### src/rtl/cpu_seq_pkg.sv
// Shared types for the ALU instruction sequencer: opcodes, FSM states and op classes.
// HOLD only exists when SEQ_SINGLE_STEP_EN is defined.
package cpu_seq_pkg;

  localparam logic [4:0] OP_ADD = 5'b00011;
  localparam logic [4:0] OP_AND = 5'b00101;
  localparam logic [4:0] OP_OR  = 5'b00110;
  localparam logic [4:0] OP_ROL = 5'b01010;
  localparam logic [4:0] OP_MUL = 5'b01111;
  localparam logic [4:0] OP_DIV = 5'b10000;
  localparam logic [4:0] OP_NEG = 5'b10001;
  localparam logic [4:0] OP_NOT = 5'b10010;

  typedef enum logic [3:0] {
    IDLE, T0, T1, T2, T3, T4, T5, T6, TRAP
`ifdef SEQ_SINGLE_STEP_EN
    , HOLD
`endif
  } state_t;

  typedef enum logic [1:0] {BIN, MULDIV, UNARY, ILLEGAL} op_class_t;

endpackage

### src/rtl/alu_instr_sequencer_if.sv
// Control bundle between the sequencer (master) and the CPU datapath (slave).
// Widths must match the parameters of the attached sequencer.
interface alu_instr_sequencer_if #(
  parameter int NUM_REGS = 16,
  parameter int OP_W     = 5,
  parameter int DATA_W   = 32
);
  logic                run;
  logic                mem_ready;
  logic [DATA_W-1:0]   ir;
  logic                pc_out, mdr_out, zlo_out, zhi_out;
  logic                mar_in, pc_in, mdr_in, ir_in, y_in, zlo_in, zhi_in, hi_in, lo_in;
  logic                mdr_read, inc_pc;
  logic [NUM_REGS-1:0] r_out;
  logic [NUM_REGS-1:0] r_in;
  logic [OP_W-1:0]     alu_op;
  logic                busy, done, illegal;

  modport master (
    input  run, mem_ready, ir,
    output pc_out, mdr_out, zlo_out, zhi_out,
    output mar_in, pc_in, mdr_in, ir_in, y_in, zlo_in, zhi_in, hi_in, lo_in,
    output mdr_read, inc_pc, r_out, r_in, alu_op, busy, done, illegal
  );

  modport slave (
    output run, mem_ready, ir,
    input  pc_out, mdr_out, zlo_out, zhi_out,
    input  mar_in, pc_in, mdr_in, ir_in, y_in, zlo_in, zhi_in, hi_in, lo_in,
    input  mdr_read, inc_pc, r_out, r_in, alu_op, busy, done, illegal
  );
endinterface

### src/rtl/seq_decode.sv
// Combinational opcode classifier; any register index outside the register file
// makes the instruction illegal regardless of opcode.
module seq_decode
  import cpu_seq_pkg::*;
#(
  parameter int NUM_REGS  = 16,
  parameter int REG_IDX_W = 4,
  parameter int OP_W      = 5
) (
  input  logic [OP_W-1:0]      op,
  input  logic [REG_IDX_W-1:0] ra,
  input  logic [REG_IDX_W-1:0] rb,
  input  logic [REG_IDX_W-1:0] rc,
  output op_class_t            op_class
);

  logic idx_ok;

  always_comb begin
    idx_ok = (int'(ra) < NUM_REGS) && (int'(rb) < NUM_REGS) && (int'(rc) < NUM_REGS);
    op_class = ILLEGAL;
    if (idx_ok) begin
      if ((op >= OP_W'(OP_ADD) && op <= OP_W'(OP_ROL)) ||
          op == OP_W'(OP_AND) || op == OP_W'(OP_OR))
        op_class = BIN;
      else if (op == OP_W'(OP_MUL) || op == OP_W'(OP_DIV))
        op_class = MULDIV;
      else if (op == OP_W'(OP_NEG) || op == OP_W'(OP_NOT))
        op_class = UNARY;
    end
  end

endmodule

### src/rtl/alu_instr_sequencer.sv
// Fetch/execute control FSM for register-register ALU ops; Moore strobes except pc_in in T1.
// SEQ_SINGLE_STEP_EN adds a step input and a HOLD state after each completed instruction.
module alu_instr_sequencer
  import cpu_seq_pkg::*;
#(
  parameter int NUM_REGS  = 16,
  parameter int REG_IDX_W = 4,
  parameter int OP_W      = 5,
  parameter int DATA_W    = 32
) (
  input  logic                  clk,
  input  logic                  rst_n,
`ifdef SEQ_SINGLE_STEP_EN
  input  logic                  step,
`endif
  alu_instr_sequencer_if.master bus
);

  localparam int RA_MSB = DATA_W - OP_W - 1;
  localparam int RB_MSB = RA_MSB - REG_IDX_W;
  localparam int RC_MSB = RB_MSB - REG_IDX_W;
  localparam logic [NUM_REGS-1:0] ONE = NUM_REGS'(1);

  state_t                 state_q, state_d, done_next;
  op_class_t              cls;
  logic [OP_W-1:0]        op;
  logic [REG_IDX_W-1:0]   ra, rb, rc;
  logic [NUM_REGS-1:0]    oh_ra, oh_rb, oh_rc;
  logic                   illegal_q;
  logic                   unused_ir_low;

  assign op  = bus.ir[DATA_W-1 -: OP_W];
  assign ra  = bus.ir[RA_MSB -: REG_IDX_W];
  assign rb  = bus.ir[RB_MSB -: REG_IDX_W];
  assign rc  = bus.ir[RC_MSB -: REG_IDX_W];
  assign unused_ir_low = &{1'b0, bus.ir[RC_MSB-REG_IDX_W:0]};

  assign oh_ra = ONE << ra;
  assign oh_rb = ONE << rb;
  assign oh_rc = ONE << rc;

  seq_decode #(
    .NUM_REGS  (NUM_REGS),
    .REG_IDX_W (REG_IDX_W),
    .OP_W      (OP_W)
  ) u_decode (
    .op       (op),
    .ra       (ra),
    .rb       (rb),
    .rc       (rc),
    .op_class (cls)
  );

`ifdef SEQ_SINGLE_STEP_EN
  logic step_q, step_rise_q;

  // Registered rise so HOLD leaves one cycle after the edge is seen.
  always_ff @(posedge clk or negedge rst_n) begin
    if (!rst_n) begin
      step_q      <= 1'b0;
      step_rise_q <= 1'b0;
    end else begin
      step_q      <= step;
      step_rise_q <= step & ~step_q;
    end
  end

  assign done_next = HOLD;
`else
  assign done_next = bus.run ? T0 : IDLE;
`endif

  always_ff @(posedge clk or negedge rst_n) begin
    if (!rst_n) begin
      state_q   <= IDLE;
      illegal_q <= 1'b0;
    end else begin
      state_q <= state_d;
      if (state_q == T3 && cls == ILLEGAL)
        illegal_q <= 1'b1;
    end
  end

  always_comb begin
    state_d = state_q;
    case (state_q)
      IDLE:    if (bus.run) state_d = T0;
      T0:      state_d = T1;
      T1:      if (bus.mem_ready) state_d = T2;
      T2:      state_d = T3;
      T3:      state_d = (cls == ILLEGAL) ? TRAP : T4;
      T4:      state_d = T5;
      T5:      state_d = (cls == MULDIV) ? T6 : done_next;
      T6:      state_d = done_next;
      TRAP:    state_d = TRAP;
`ifdef SEQ_SINGLE_STEP_EN
      HOLD:    if (step_rise_q) state_d = bus.run ? T0 : IDLE;
`endif
      default: state_d = IDLE;
    endcase
  end

  always_comb begin
    bus.pc_out   = 1'b0;
    bus.mdr_out  = 1'b0;
    bus.zlo_out  = 1'b0;
    bus.zhi_out  = 1'b0;
    bus.mar_in   = 1'b0;
    bus.pc_in    = 1'b0;
    bus.mdr_in   = 1'b0;
    bus.ir_in    = 1'b0;
    bus.y_in     = 1'b0;
    bus.zlo_in   = 1'b0;
    bus.zhi_in   = 1'b0;
    bus.hi_in    = 1'b0;
    bus.lo_in    = 1'b0;
    bus.mdr_read = 1'b0;
    bus.inc_pc   = 1'b0;
    bus.r_out    = '0;
    bus.r_in     = '0;
    bus.alu_op   = '0;
    bus.done     = 1'b0;
    bus.busy     = (state_q != IDLE);
    case (state_q)
      T0: begin
        bus.pc_out = 1'b1;
        bus.mar_in = 1'b1;
        bus.inc_pc = 1'b1;
        bus.zlo_in = 1'b1;
      end
      T1: begin
        bus.zlo_out  = 1'b1;
        bus.pc_in    = bus.mem_ready;
        bus.mdr_read = 1'b1;
        bus.mdr_in   = 1'b1;
      end
      T2: begin
        bus.mdr_out = 1'b1;
        bus.ir_in   = 1'b1;
      end
      T3: begin
        if (cls == BIN || cls == MULDIV) begin
          bus.r_out = oh_rb;
          bus.y_in  = 1'b1;
        end
      end
      T4: begin
        if (cls != ILLEGAL) begin
          bus.r_out  = (cls == UNARY) ? oh_rb : oh_rc;
          bus.alu_op = op;
          bus.zlo_in = 1'b1;
          bus.zhi_in = 1'b1;
        end
      end
      T5: begin
        bus.zlo_out = 1'b1;
        if (cls == MULDIV) begin
          bus.lo_in = 1'b1;
        end else begin
          bus.r_in = oh_ra;
          bus.done = 1'b1;
        end
      end
      T6: begin
        bus.zhi_out = 1'b1;
        bus.hi_in   = 1'b1;
        bus.done    = 1'b1;
      end
      default: ;
    endcase
  end

  assign bus.illegal = illegal_q;

endmodule
### src/flat_wrapper.sv
// flat-port wrapper written by rule: the top's interface ports become plain ports
module alu_instr_sequencer_flat import cpu_seq_pkg::*;
#(
  parameter int NUM_REGS  = 16,
  parameter int REG_IDX_W = 4,
  parameter int OP_W      = 5,
  parameter int DATA_W    = 32
)
  (clk, rst_n, bus_run, bus_mem_ready, bus_ir, bus_pc_out, bus_mdr_out, bus_zlo_out, bus_zhi_out, bus_mar_in, bus_pc_in, bus_mdr_in, bus_ir_in, bus_y_in, bus_zlo_in, bus_zhi_in, bus_hi_in, bus_lo_in, bus_mdr_read, bus_inc_pc, bus_r_out, bus_r_in, bus_alu_op, bus_busy, bus_done, bus_illegal);
  alu_instr_sequencer_if #(.NUM_REGS(NUM_REGS), .OP_W(OP_W), .DATA_W(DATA_W)) bus_i ();
  input  logic clk;
  input  logic rst_n;
  input wire logic [$bits(bus_i.run)-1:0] bus_run;
  input wire logic [$bits(bus_i.mem_ready)-1:0] bus_mem_ready;
  input wire logic [$bits(bus_i.ir)-1:0] bus_ir;
  output wire logic [$bits(bus_i.pc_out)-1:0] bus_pc_out;
  output wire logic [$bits(bus_i.mdr_out)-1:0] bus_mdr_out;
  output wire logic [$bits(bus_i.zlo_out)-1:0] bus_zlo_out;
  output wire logic [$bits(bus_i.zhi_out)-1:0] bus_zhi_out;
  output wire logic [$bits(bus_i.mar_in)-1:0] bus_mar_in;
  output wire logic [$bits(bus_i.pc_in)-1:0] bus_pc_in;
  output wire logic [$bits(bus_i.mdr_in)-1:0] bus_mdr_in;
  output wire logic [$bits(bus_i.ir_in)-1:0] bus_ir_in;
  output wire logic [$bits(bus_i.y_in)-1:0] bus_y_in;
  output wire logic [$bits(bus_i.zlo_in)-1:0] bus_zlo_in;
  output wire logic [$bits(bus_i.zhi_in)-1:0] bus_zhi_in;
  output wire logic [$bits(bus_i.hi_in)-1:0] bus_hi_in;
  output wire logic [$bits(bus_i.lo_in)-1:0] bus_lo_in;
  output wire logic [$bits(bus_i.mdr_read)-1:0] bus_mdr_read;
  output wire logic [$bits(bus_i.inc_pc)-1:0] bus_inc_pc;
  output wire logic [$bits(bus_i.r_out)-1:0] bus_r_out;
  output wire logic [$bits(bus_i.r_in)-1:0] bus_r_in;
  output wire logic [$bits(bus_i.alu_op)-1:0] bus_alu_op;
  output wire logic [$bits(bus_i.busy)-1:0] bus_busy;
  output wire logic [$bits(bus_i.done)-1:0] bus_done;
  output wire logic [$bits(bus_i.illegal)-1:0] bus_illegal;
  assign bus_i.run = bus_run;
  assign bus_i.mem_ready = bus_mem_ready;
  assign bus_i.ir = bus_ir;
  assign bus_pc_out = bus_i.pc_out;
  assign bus_mdr_out = bus_i.mdr_out;
  assign bus_zlo_out = bus_i.zlo_out;
  assign bus_zhi_out = bus_i.zhi_out;
  assign bus_mar_in = bus_i.mar_in;
  assign bus_pc_in = bus_i.pc_in;
  assign bus_mdr_in = bus_i.mdr_in;
  assign bus_ir_in = bus_i.ir_in;
  assign bus_y_in = bus_i.y_in;
  assign bus_zlo_in = bus_i.zlo_in;
  assign bus_zhi_in = bus_i.zhi_in;
  assign bus_hi_in = bus_i.hi_in;
  assign bus_lo_in = bus_i.lo_in;
  assign bus_mdr_read = bus_i.mdr_read;
  assign bus_inc_pc = bus_i.inc_pc;
  assign bus_r_out = bus_i.r_out;
  assign bus_r_in = bus_i.r_in;
  assign bus_alu_op = bus_i.alu_op;
  assign bus_busy = bus_i.busy;
  assign bus_done = bus_i.done;
  assign bus_illegal = bus_i.illegal;
  alu_instr_sequencer #(.NUM_REGS(NUM_REGS), .REG_IDX_W(REG_IDX_W), .OP_W(OP_W), .DATA_W(DATA_W)) u_core (.clk(clk), .rst_n(rst_n), .bus(bus_i));
endmodule
### config.mk
export PLATFORM = asap7
export DESIGN_NAME = alu_instr_sequencer_flat
export DESIGN_NICKNAME = d
export VERILOG_FILES = /design/src/rtl/cpu_seq_pkg.sv /design/src/rtl/alu_instr_sequencer_if.sv /design/src/rtl/seq_decode.sv /design/src/rtl/alu_instr_sequencer.sv /design/src/flat_wrapper.sv
export SDC_FILE = /design/constraint.sdc
export NUM_CORES = 1
export LEC_CHECK = 0
export BUFFER_PORTS_ARGS = -buffer_cell BUFx2_ASAP7_75t_R
export CAP_MARGIN = 20
export CORE_MARGIN = 1
export CORE_UTILIZATION = 45
export CORNER = BC
export CTS_CLUSTER_DIAMETER = 5
export CTS_CLUSTER_SIZE = 10
export DETAILED_ROUTE_END_ITERATION = 10
export PLACE_DENSITY = 0.83
export SYNTH_ARGS = -nofsm -noshare
export SYNTH_HDL_FRONTEND = slang
export SYNTH_SLANG_ARGS = --single-unit
### constraint.sdc
# times in ps, capacitances in fF
create_clock -name clk -period 230 [get_ports clk]
set_input_delay 11.5 -clock clk [delete_from_list [all_inputs] [get_ports clk]]
set_output_delay 11.5 -clock clk [all_outputs]
set_load 1 [all_outputs]
## Word level (Yosys, flattened, before mapping)

Cells that the tools add are included.

- Flip-flop bits (word level): 5
- Input bits: 36

- Equality and inequality tests: 20
- Multiplexer cells: 32
- Shift-type cells: 3
- Reduce and logical (&&, ||, !) cells: 12
- Order comparisons: 2

Operators by type and width:

| operator | number |
|---|---|
| $mux 16 | 5 |
| $shl 1x4->16 const A | 3 |
| $pmux 4 s9 | 1 |
| $pmux 16 s2 | 1 |
| $eq 4x3->1 const B | 4 |
| $mux 4 | 4 |
| $eq 5x5->1 const B | 3 |
| $mux 1 | 15 |
| $eq 5x3->1 const B | 2 |
| $mux 5 | 2 |
| $eq 4x2->1 const B | 2 |
| $ne 2x2->1 const B | 3 |
| $eq 5x4->1 const B | 1 |
| $ge 5x2->1 const B | 1 |
| $le 5x4->1 const B | 1 |
| $logic_or 1x1->1 | 5 |
| $eq 2x2->1 const B | 2 |
| $eq 4x1->1 const B | 1 |
| $eq 4x4->1 const B | 1 |
| $logic_not 4->1 | 1 |
| $mux 2 | 2 |
| $pmux 1 s2 | 2 |
| $reduce_bool 4->1 | 1 |
| $eq 2x1->1 const B | 1 |
| other kinds (4) | 5 |

## Depth between registers and ports, before layout

Gate-level depths: netlist (run 1).

- Word-level depth: 9
- Mapped depth: 7
- Mapped depth without buffers: 5

## Cells and area by module

A second synthesis (run 1) with hierarchy kept.

- Cells, all modules: 180
- Area total of the unflattened synthesis: 18.021 um^2

By module, submodules not included:

| module | seq. area each (um^2) | area each (um^2) | cells an instance | instances |
|---|---|---|---|---|
| alu_instr_sequencer | 1.895 | 16.475 | 164 | 1 |
| seq_decode | 0.000 | 1.545 | 16 | 1 |

## Worst setup path before layout (run 1)

Ideal clock, no wire load.

- Path kind: register to output
- From: register u_core.state_q[2]
- To: output port bus_r_out[11]
- Data required time: 218.5 ps
- Path slack: 51.1 ps
- Cell stages (with the launch flop): 8
- Data arrival time: 167.4 ps
- Path through: DFFASRHQNx1 > BUFx3 > INVx2 > AND3x1 > AND2x2 > AO22x2 > BUFx6f > AO32x2

- Word-level cells in the longest chain between the ends: 2
- Elaborated cells between the ends (all ways): 3
- Classes of those cells: eq/ne (2); mux (1)

RTL lines:

| item | RTL line | RTL |
|---|---|---|
| start, declared | alu_instr_sequencer.sv:24 | `state_t state_q, state_d, done_next;` |
| start signal, assigned | alu_instr_sequencer.sv:78 | `state_q <= state_d;` |
| $eq 4x3->1 | alu_instr_sequencer.sv:124 | `case (state_q)` |
| $pmux 16 s2 (*) | alu_instr_sequencer.sv:124 |  |
| end, declared | flat_wrapper.sv:31 | `output wire logic [$bits(bus_i.r_out)-1:0] bus_r_out;` |

Mark *: on every way between the ends. The rest lies on a longest branch, timed or not.

## Worst setup path after layout (run 1)

- From: register u_core.state_q[2]
- To: output port bus_r_out[1]

The elaborated chain is that of the path after synthesis.

==> flow_metrics.env, run 1 <==
export IMPL_status="finished clean"
export IMPL_startpoint="u_core.state_q[2]$_DFFE_PN0P_"
export IMPL_num_antenna_cells=0
export IMPL_rows=23
export IMPL_yosysSeqAreaShare_pct=10.4
export IMPL_fin_tns_setup_ps=0
export IMPL_drtIter0Drc=29
export IMPL_grt_max_degree=17
export IMPL_max_cap_violations=0
export IMPL_portBuffers=75
export IMPL_ys_types=33
export IMPL_max_slew_margin_rel_pct=84.7
export IMPL_r2r_start="u_core.state_q[1]$_DFFE_PN0P_"
export IMPL_io_pin_count=91
export IMPL_cts_buffers=3
export IMPL_rsz0062_at_grt="no"
export IMPL_whs_ps=1.66
export IMPL_worstPathArrival_ps=207
export IMPL_max_slew_worst_pin_slew_ps=49.0
export IMPL_cp_end_kind="output pin"
export IMPL_maxSlewViolCount=0
export IMPL_viasPerCell=6.66
export IMPL_clock_path_buffers=2
export IMPL_min_period_over_period_pct=95.0
export IMPL_cts_sinks=5
export IMPL_setup_viol=0
export IMPL_power_leakage_nw=16.3
export IMPL_place_detailed_hpwl_microns=403
export IMPL_grt_pass1_vias=1794
export IMPL_drt_wirelength_per_cell_microns=1.61
export IMPL_gp_congestion=0.488
export IMPL_irDropWorstVdd_mv=6.44
export IMPL_fin_crit_ps=219
export IMPL_wirelength_microns=485
export IMPL_drive_gt1_share_pct=54.1
export IMPL_drc=0
export IMPL_cp_max_fo=11
export IMPL_htreeDepth=1
export IMPL_fp_coreArea_sq_um=39.2
export IMPL_clock_skew_ps=1.27
export IMPL_die_area_sq_um=70.0
export IMPL_hp_class="input pin to asynchronous set/reset pin"
export IMPL_vias=2005
export IMPL_clkSlewWorstSetupHoldPaths_ps=11
export IMPL_syn_avg_cell_area_sq_um=0.103
export IMPL_start_util_pct=46.5
export IMPL_die_w_microns=8.37
export IMPL_insertion_delay_ps=27
export IMPL_syn_to_final_growth_pct=37.9
export IMPL_cts_tree="built"
export IMPL_synth_cell_area_sq_um=18.3
export IMPL_firstDrtPassIters=2
export IMPL_nets=292
export IMPL_grt_pass1_wl_microns=751
export IMPL_die_height_microns=8.37
export IMPL_synth_seq_cells=5
export IMPL_worstPathRequired_ps=219
export IMPL_power_density_mw_per_mm2=16600
export IMPL_clock_root_buffer="BUFx2"
export IMPL_fmax_mhz=4580
export IMPL_finalHoldViolations=0
export IMPL_start_kind="register"
export IMPL_crit_type="register to output pin"
export IMPL_final_antenna_net_count=0
export IMPL_layout_common_cells="BUFx2 (80), AND3x1 (36), INVx1 (17)"
export IMPL_yosysWarningCount=1
export IMPL_final_util_pct=64.2
export IMPL_overflow=0
export IMPL_synth_cells=178
export IMPL_layout_commonest_cell="BUFx2"
export IMPL_grt_use_total_pct=8.11
-- layout make-up --
type,count,area [sq um]
clock buffers,4,0.452
fillers,244,14.1
inverters,20,0.933
multi-input cells,136,14.0
flip-flops and latches,5,1.90
well taps,46,1.34
tie cells,5,0.219
repair buffers,85,6.31
-- per-layer routing --
| metal | GRT usage (%) | wire length, microns | share of wire [%] |
|---|---|---|---|
| M2 | 16.8 | 149 | 31 |
| M6 | 0 | 0 | 0 |
| M5 | 3.24 | 47 | 9.7 |
| M3 | 16.8 | 238 | 49 |
| M7 | 0 | 0 | 0 |
| M4 | 2.60 | 49 | 10 |
-- logic make-up after synthesis --
logic type      Yosys count  synth area share (%)
other cells               1                 0.240
buf+inv                  36                  12.5
flops                     5                  10.4
xor+xnor                  1                 0.879
compound gates           43                  28.8
simple gates             92                  47.1
-- what timing repair did --
action / CTS / global route
setup buffers: 0 / 3
resized for setup: 0 / 0
endpoints found under the setup margin: 0 / 8
hold buffers: 2 / 0
endpoints found under the hold margin: 5 / 0
-- worst max-delay path: stages (launching register included) --
cell and delay, ps:
DFFASRHQNx1 45, INVx2 14, AND3x1 27, AND2x2 25, AO22x2 28, AO32x2 24, BUFx2 14
-- flip-flops by register name, summed over array words and instances (netlist names) --
register and flops:
u_core.state_q 4, u_core.bus.illegal 1
-- stage by stage --
| step | setup slack, ps | area [sq um] | std cells | total power [mW] |
|---|---|---|---|---|
| final | 11.4 | 25.2 | 301 | 0.419 |
| after global routing | 5.14 | 25.2 | 301 | 0.434 |
| after CTS | 5.45 | 24.9 | 298 | 0.403 |
| after detailed placement | 36.1 | 24.3 | 292 | 0.341 |
| after global placement | 35.2 | 24.3 | 292 | 0.340 |
| after floorplan | 51.1 | 18.4 | 182 | 0.276 |
-- worst paths after layout --
kind	end	slack (ps)	cells after the start
min in group clk	u_core.state_q[2]$_DFFE_PN0P_	31	4
worst min-delay path	u_core.state_q[1]$_DFFE_PN0P_	2	3
worst max register to register	u_core.state_q[0]$_DFFE_PN0P_	70	7
worst min register to register	u_core.bus.illegal$_DFFE_PN0P_	38	1
max in group asynchronous	u_core.state_q[2]$_DFFE_PN0P_	216	3
worst max-delay path	bus_r_out[1]	11	6
-- synth_stat cells --
| cell type | number | area [sq um] |
|---|---|---|
| NOR2x2 | 1 | 0.146 |
| NAND2x1 | 9 | 0.787 |
| AO221x1 | 1 | 0.146 |
| TIEHIx1 | 1 | 0.0437 |
| AOI211x1 | 1 | 0.175 |
| OA22x2 | 1 | 0.146 |
| AND4x1 | 12 | 1.22 |
| AND4x2 | 3 | 0.350 |
| DFFASRHQNx1 | 5 | 1.90 |
| BUFx3 | 3 | 0.262 |
| NOR2x1 | 7 | 0.612 |
| AOI221x1 | 1 | 0.204 |
| NAND3x1 | 1 | 0.160 |
| AND5x1 | 4 | 0.467 |
| BUFx2 | 11 | 0.802 |
| AND3x1 | 36 | 3.15 |
| INVx2 | 2 | 0.117 |
| AO32x1 | 2 | 0.233 |
| OR5x2 | 1 | 0.131 |
| XOR2x2 | 1 | 0.160 |
| AO22x2 | 3 | 0.437 |
| INVx3 | 1 | 0.0729 |
| OAI22x1 | 1 | 0.146 |
| OAI21x1 | 4 | 0.467 |
| OA21x2 | 7 | 0.714 |
| INVx1 | 17 | 0.744 |
| AO21x1 | 7 | 0.612 |
| AND2x2 | 14 | 1.22 |
| OR3x1 | 4 | 0.350 |
| AO32x2 | 8 | 1.05 |
| BUFx6f | 2 | 0.292 |
| AO31x2 | 1 | 0.233 |
| OA211x2 | 6 | 0.700 |
-- power breakdown --
| part | leakage [nW] | switching [mW] | total, mW | internal [mW] |
|---|---|---|---|---|
| combinational | 15.4 | 0.158 | 0.304 | 0.146 |
| clock | 0.359 | 0.0159 | 0.0622 | 0.0463 |
| sequential | 0.573 | 0.00699 | 0.0520 | 0.0450 |
Note: power is estimated with default switching activity, not from simulation.
==> inputs of run 2 (changes only) <==
- GPL_TIMING_DRIVEN: not set -> 0
==> run 2 against run 1 <==
First-iteration DRC count is 34% higher. Via count is 3.7% higher. Combinational power is 5% higher. Cell area is 2.2% higher. Register-to-register slack hardly changed. Cell count is 1.7% higher. Sequential share of layout area is 0.16 points lower. Clock-buffer cell count stayed put. Total power is 3.3% lower. Fmax is 2.5% lower. Worst setup slack worse by 5.6 ps.
==> flow_metrics.env, run 2 (synthesized netlist as in run 1, its figures left out) <==
export IMPL_wirelength_microns=487
export IMPL_vias=2080
export IMPL_max_slew_margin_rel_pct=83.9
export IMPL_portBuffers=72
export IMPL_cts_sinks=5
export IMPL_worstPathArrival_ps=213
export IMPL_io_pin_count=91
export IMPL_clock_path_buffers=2
export IMPL_clkSlewWorstSetupHoldPaths_ps=9
export IMPL_grt_pass1_wl_microns=771
export IMPL_clock_skew_ps=0.883
export IMPL_grt_max_degree=11
export IMPL_regArea_sq_um=1.90
export IMPL_final_antenna_net_count=0
export IMPL_cts_setup_buffers=0
export IMPL_fin_cells=306
export IMPL_crit_type="register to output pin"
export IMPL_cp_max_fo=10
export IMPL_p_comb_share_pct=78.8
export IMPL_finalHoldViolations=0
export IMPL_drt_wirelength_per_cell_microns=1.59
export IMPL_num_antenna_cells=0
export IMPL_power_frac_clock_pct=8.8
export IMPL_start_util_pct=46.5
export IMPL_die_area_sq_um=70.0
export IMPL_drc=0
export IMPL_fillers=256
export IMPL_r2r_start="u_core.state_q[1]$_DFFE_PN0P_"
export IMPL_cp_end_kind="output pin"
export IMPL_worstPathRequired_ps=219
export IMPL_nets=297
export IMPL_maxSlewViolCount=0
export IMPL_top_register="u_core.state_q"
export IMPL_viasPerCell=6.80
export IMPL_cts_tree="built"
export IMPL_layout_common_cells="BUFx2 (88), AND3x1 (35), INVx1 (17)"
export IMPL_p_switching_mw=0.183
export IMPL_fp_coreArea_sq_um=39.2
export IMPL_m2_length_microns=153
export IMPL_max_slew_worst_pin_slew_ps=51.4
export IMPL_startpoint="u_core.state_q[2]$_DFFE_PN0P_"
export IMPL_drtIter0Drc=39
export IMPL_firstDrtPassIters=2
export IMPL_place_area_sq_um=25.0
export IMPL_setup_viol=0
export IMPL_htreeDepth=1
export IMPL_place_detailed_hpwl_microns=407
export IMPL_power_leakage_nw=16.9
export IMPL_gp_congestion=0.488
export IMPL_cts_buffers=3
export IMPL_insertion_delay_ps=26
export IMPL_swShare_pct=45.1
export IMPL_reg2reg_depth=6
export IMPL_fin_tns_setup_ps=0
export IMPL_die_w_microns=8.37
export IMPL_grt_pass1_vias=1828
export IMPL_hp_class="input pin to asynchronous set/reset pin"
export IMPL_rsz0062_at_grt="no"
export IMPL_status="finished clean"
export IMPL_irDropWorstVdd_mv=4.91
export IMPL_clock_root_buffer="BUFx2"
export IMPL_power_density_mw_per_mm2=15700
export IMPL_place_inst=300
export IMPL_drive_gt1_share_pct=55.4
export IMPL_dr_wl_m4_microns=52
export IMPL_final_util_pct=65.6
export IMPL_start_kind="register"
export IMPL_fmax_mhz=4460
export IMPL_die_height_microns=8.37
export IMPL_rows=23
export IMPL_syn_to_final_growth_pct=41.0
export IMPL_routed_wl_m3_microns=233
export IMPL_largest_reg_flops=4
export IMPL_min_period_over_period_pct=97.4
export IMPL_fin_area_sq_um=25.7
export IMPL_layout_commonest_cell="BUFx2"
export IMPL_multi_input_area_sq_um=14.2
export IMPL_seq_power_share_pct=12.4
export IMPL_power_mw=0.405
export IMPL_overflow=0
export IMPL_grt_use_total_pct=8.31
export IMPL_fin_crit_ps=224
export IMPL_p_int_mw=0.222
export IMPL_max_cap_violations=0
-- run 2: metrics by stage --
step	setup WS [ps]	hold WS, ps
5_1_grt	0.779	1.12
3_3_place_gp	27.3	11.4
3_5_place_dp	27.8	12.2
6_report	5.87	3.22
4_1_cts	1.01	3.04
2_1_floorplan	51.1	-5.40
-- run 2: final cells by class --
type | instances | area share [%]
buffer | 16 | 5.67
clock buffer | 4 | 1.13
inverter | 20 | 3.63
multi-input combinational | 136 | 55.2
sequential | 5 | 7.37
tap | 46 | 5.21
tie | 5 | 0.850
timing repair buffer | 74 | 21.0
-- run 2: worst max-delay path, stage by stage (launching register included) --
cell and delay [ps]:
DFFASRHQNx1 38, BUFx3 19, INVx2 13, AND3x4 22, AND2x4 17, AO22x2 21
BUFx6f 15, AO32x2 25, BUFx2 14
-- run 2: routing by layer --
layer | global-route usage (%) | vias up | share of wire, %
M2 | 17.8 | 1041 | 31
M1 | - | 821 | -
M4 | 2.72 | 61 | 11
M5 | 4.13 | 0 | 9.9
M6 | 0 | 0 | 0
M3 | 16.1 | 157 | 48
M7 | 0 | - | 0
-- run 2: worst paths after layout --
kind,end,slack (ps)
min in group clk,u_core.state_q[2]$_DFFE_PN0P_,24
min reg2reg,u_core.bus.illegal$_DFFE_PN0P_,38
max in group asynchronous,u_core.state_q[2]$_DFFE_PN0P_,216
min,u_core.state_q[0]$_DFFE_PN0P_,3
max reg2reg,u_core.state_q[0]$_DFFE_PN0P_,69
max,bus_r_out[8],6
-- run 2: repair_timing --
item                       4_1_cts  5_1_grt
setup endpoints to repair        8       14
pin swaps                        0        1
hold buffers                     2        0
hold endpoints to repair         5        0
gates resized for setup          1        6
-- run 2: power by group through the flow --
stage               Combinational [mW]  Clock, mW  Sequential (mW)
finish                           0.319     0.0356           0.0504
global route                     0.333     0.0386           0.0506
CTS                              0.311     0.0357           0.0494
detailed placement               0.308          0           0.0498
global placement                 0.307          0           0.0498
floorplan                        0.227          0           0.0493
==> inputs of run 3 (changes only) <==
- CORE_UTILIZATION: 45 -> 41
- PLACE_DENSITY: 0.83 -> not set
- PLACE_DENSITY_LB_ADDON: not set -> 0.15
- clock period: 230 -> 187 ps (I/O delays scaled with it)
==> run 3 against run 2 <==
The flow now finishes with violations (setup timing). Clock skew rose by 0.090 ps. Flip-flop and latch count did not move. Critical path depth fell by 1. Critical path type unchanged.
==> flow_metrics.env, run 3 (synthesized netlist as in run 1, its figures left out) <==
export IMPL_grt_pass1_wl_microns=893
export IMPL_num_antenna_cells=0
export IMPL_status="finished, violations left"
export IMPL_cp_max_fo=7
export IMPL_place_inst=302
export IMPL_power_mw=0.591
export IMPL_cts_sinks=5
export IMPL_layout_common_cells="BUFx2 (52), BUFx3 (43), AND3x1 (35)"
export IMPL_gp_congestion=0.542
export IMPL_irDropWorstVdd_mv=5.39
export IMPL_cp_end_kind="output pin"
export IMPL_viasPerCell=6.88
export IMPL_portBuffers=72
export IMPL_grt_use_total_pct=8.81
export IMPL_nets=309
export IMPL_wirelength_microns=547
export IMPL_rows=24
export IMPL_hp_class="input pin to asynchronous set/reset pin"
export IMPL_vias=2203
export IMPL_clock_root_buffer="BUFx2"
export IMPL_die_area_sq_um=75.2
export IMPL_crit_type="register to output pin"
export IMPL_fin_tns_setup_ps=-490
export IMPL_fp_coreArea_sq_um=43.0
export IMPL_overflow=0
export IMPL_grt_max_degree=11
export IMPL_worstPathArrival_ps=198
export IMPL_min_period_over_period_pct=111
export IMPL_cts_tree="built"
export IMPL_setup_viol=38
export IMPL_fin_cells=320
export IMPL_path_common_cell="BUFx3"
export IMPL_drive_gt1_share_pct=58.8
export IMPL_drt_wirelength_per_cell_microns=1.71
export IMPL_regArea_sq_um=1.90
export IMPL_cts_buffers=3
export IMPL_largest_reg_flops=4
export IMPL_rsz0062_at_grt="yes"
export IMPL_max_slew_margin_rel_pct=82.8
export IMPL_max_cap_violations=0
export IMPL_top_register="u_core.state_q"
export IMPL_multi_input_area_sq_um=14.7
export IMPL_path_cells="BUFx3, INVx4, AND4x2, AO22x2, BUFx6f, AO32x2, BUFx3"
export IMPL_max_slew_worst_pin_slew_ps=55.1
export IMPL_clock_path_buffers=2
export IMPL_clock_skew_ps=0.973
export IMPL_cp_slowest_cell="DFFASRHQNx1"
export IMPL_place_detailed_hpwl_microns=419
export IMPL_die_w_microns=8.67
export IMPL_fillers=255
export IMPL_fmax_mhz=4820
export IMPL_layout_setup_ws_ps=-20.7
export IMPL_syn_to_final_growth_pct=55.4
export IMPL_io_pin_count=91
export IMPL_maxSlewViolCount=0
export IMPL_layout_commonest_cell="BUFx2"
export IMPL_start_kind="register"
export IMPL_cpPeakStageDelay_ps=39
export IMPL_drtIter0Drc=51
export IMPL_worstPathRequired_ps=178
export IMPL_finalHoldViolations=0
export IMPL_final_antenna_net_count=0
export IMPL_die_height_microns=8.67
export IMPL_grt_pass1_vias=1933
export IMPL_place_ws_ps=-14.0
export IMPL_start_util_pct=42.4
export IMPL_whs_ps=0.734
export IMPL_insertion_delay_ps=26
export IMPL_power_leakage_nw=20.2
export IMPL_drc=0
export IMPL_clkSlewWorstSetupHoldPaths_ps=9
export IMPL_fin_crit_ps=208
export IMPL_htreeDepth=1
export IMPL_firstDrtPassIters=2
export IMPL_violations="setup timing"
export IMPL_power_density_mw_per_mm2=20800
==> run 3: changes by cell type in the layout (fill, tap and decap cells not counted), sizes merged <==
| cell | before | now |
|---|---|---|
| BUF | 94 | 106 |
==> run 3: layer usage <==
layer,GRT usage (%),wire length [microns],vias to the layer above
M5,2.21,30,0
M1,-,-,845
M4,3.19,59,55
M7,0,0,-
M3,17.3,268,155
M6,0,0,0
M2,20.0,187,1148
==> run 3: layout make-up <==
class / count / share of cell area [%]
plain buffers: 16 / 5.50
clock buffers: 4 / 1.03
inverters: 20 / 3.65
multi-input cells: 136 / 51.8
flip-flops and latches: 5 / 6.68
well taps: 48 / 4.94
tie cells: 5 / 0.771
repair buffers: 86 / 25.7
==> run 3: timing repair <==
action                                  4_1_cts  5_1_grt
hold buffers                                  2        0
gates cloned                                  1        0
resized for setup                            60        7
endpoints found under the setup margin       41       41
setup buffers                                11        0
pin swaps                                    17        5
hold endpoints to repair                      5        0
==> run 3: worst max-delay path, delay by kind of cell, from the launching register on <==
family	cells	cell delay, ps
AO/OA/AOI/OAI	2	45
buffers and inverters	4	51
AND/OR/NAND/NOR	1	36
flip-flops	1	38
==> run 3: power by group <==
| group | leakage, nW | internal [mW] | switching (mW) |
|---|---|---|---|
| combinational | 19.5 | 0.255 | 0.228 |
| sequential | 0.573 | 0.0554 | 0.00800 |
| clock | 0.174 | 0.0280 | 0.0166 |
| total | 20.2 | 0.339 | 0.252 |
==> run 3: stage by stage <==
step	cell area [sq um]	utilization [%]
2_1_floorplan	18.4	-
3_3_place_gp	25.1	58.3
3_5_place_dp	25.1	58.3
4_1_cts	28.2	65.5
5_1_grt	28.4	65.9
6_report	28.4	65.9
==> run 3: worst paths after layout <==
check	start	endpoint	slack [ps]	cells past startpoint
max	u_core.state_q[2]$_DFFE_PN0P_	bus_r_out[11]	-21	7
min	rst_n	u_core.state_q[1]$_DFFE_PN0P_	0.7	3
max reg2reg	u_core.state_q[2]$_DFFE_PN0P_	u_core.state_q[0]$_DFFE_PN0P_	26	8
min reg2reg	u_core.bus.illegal$_DFFE_PN0P_	u_core.bus.illegal$_DFFE_PN0P_	38	1
max in group asynchronous	rst_n	u_core.state_q[2]$_DFFE_PN0P_	175	3
min in group clk	bus_ir[31]	u_core.state_q[2]$_DFFE_PN0P_	22	4
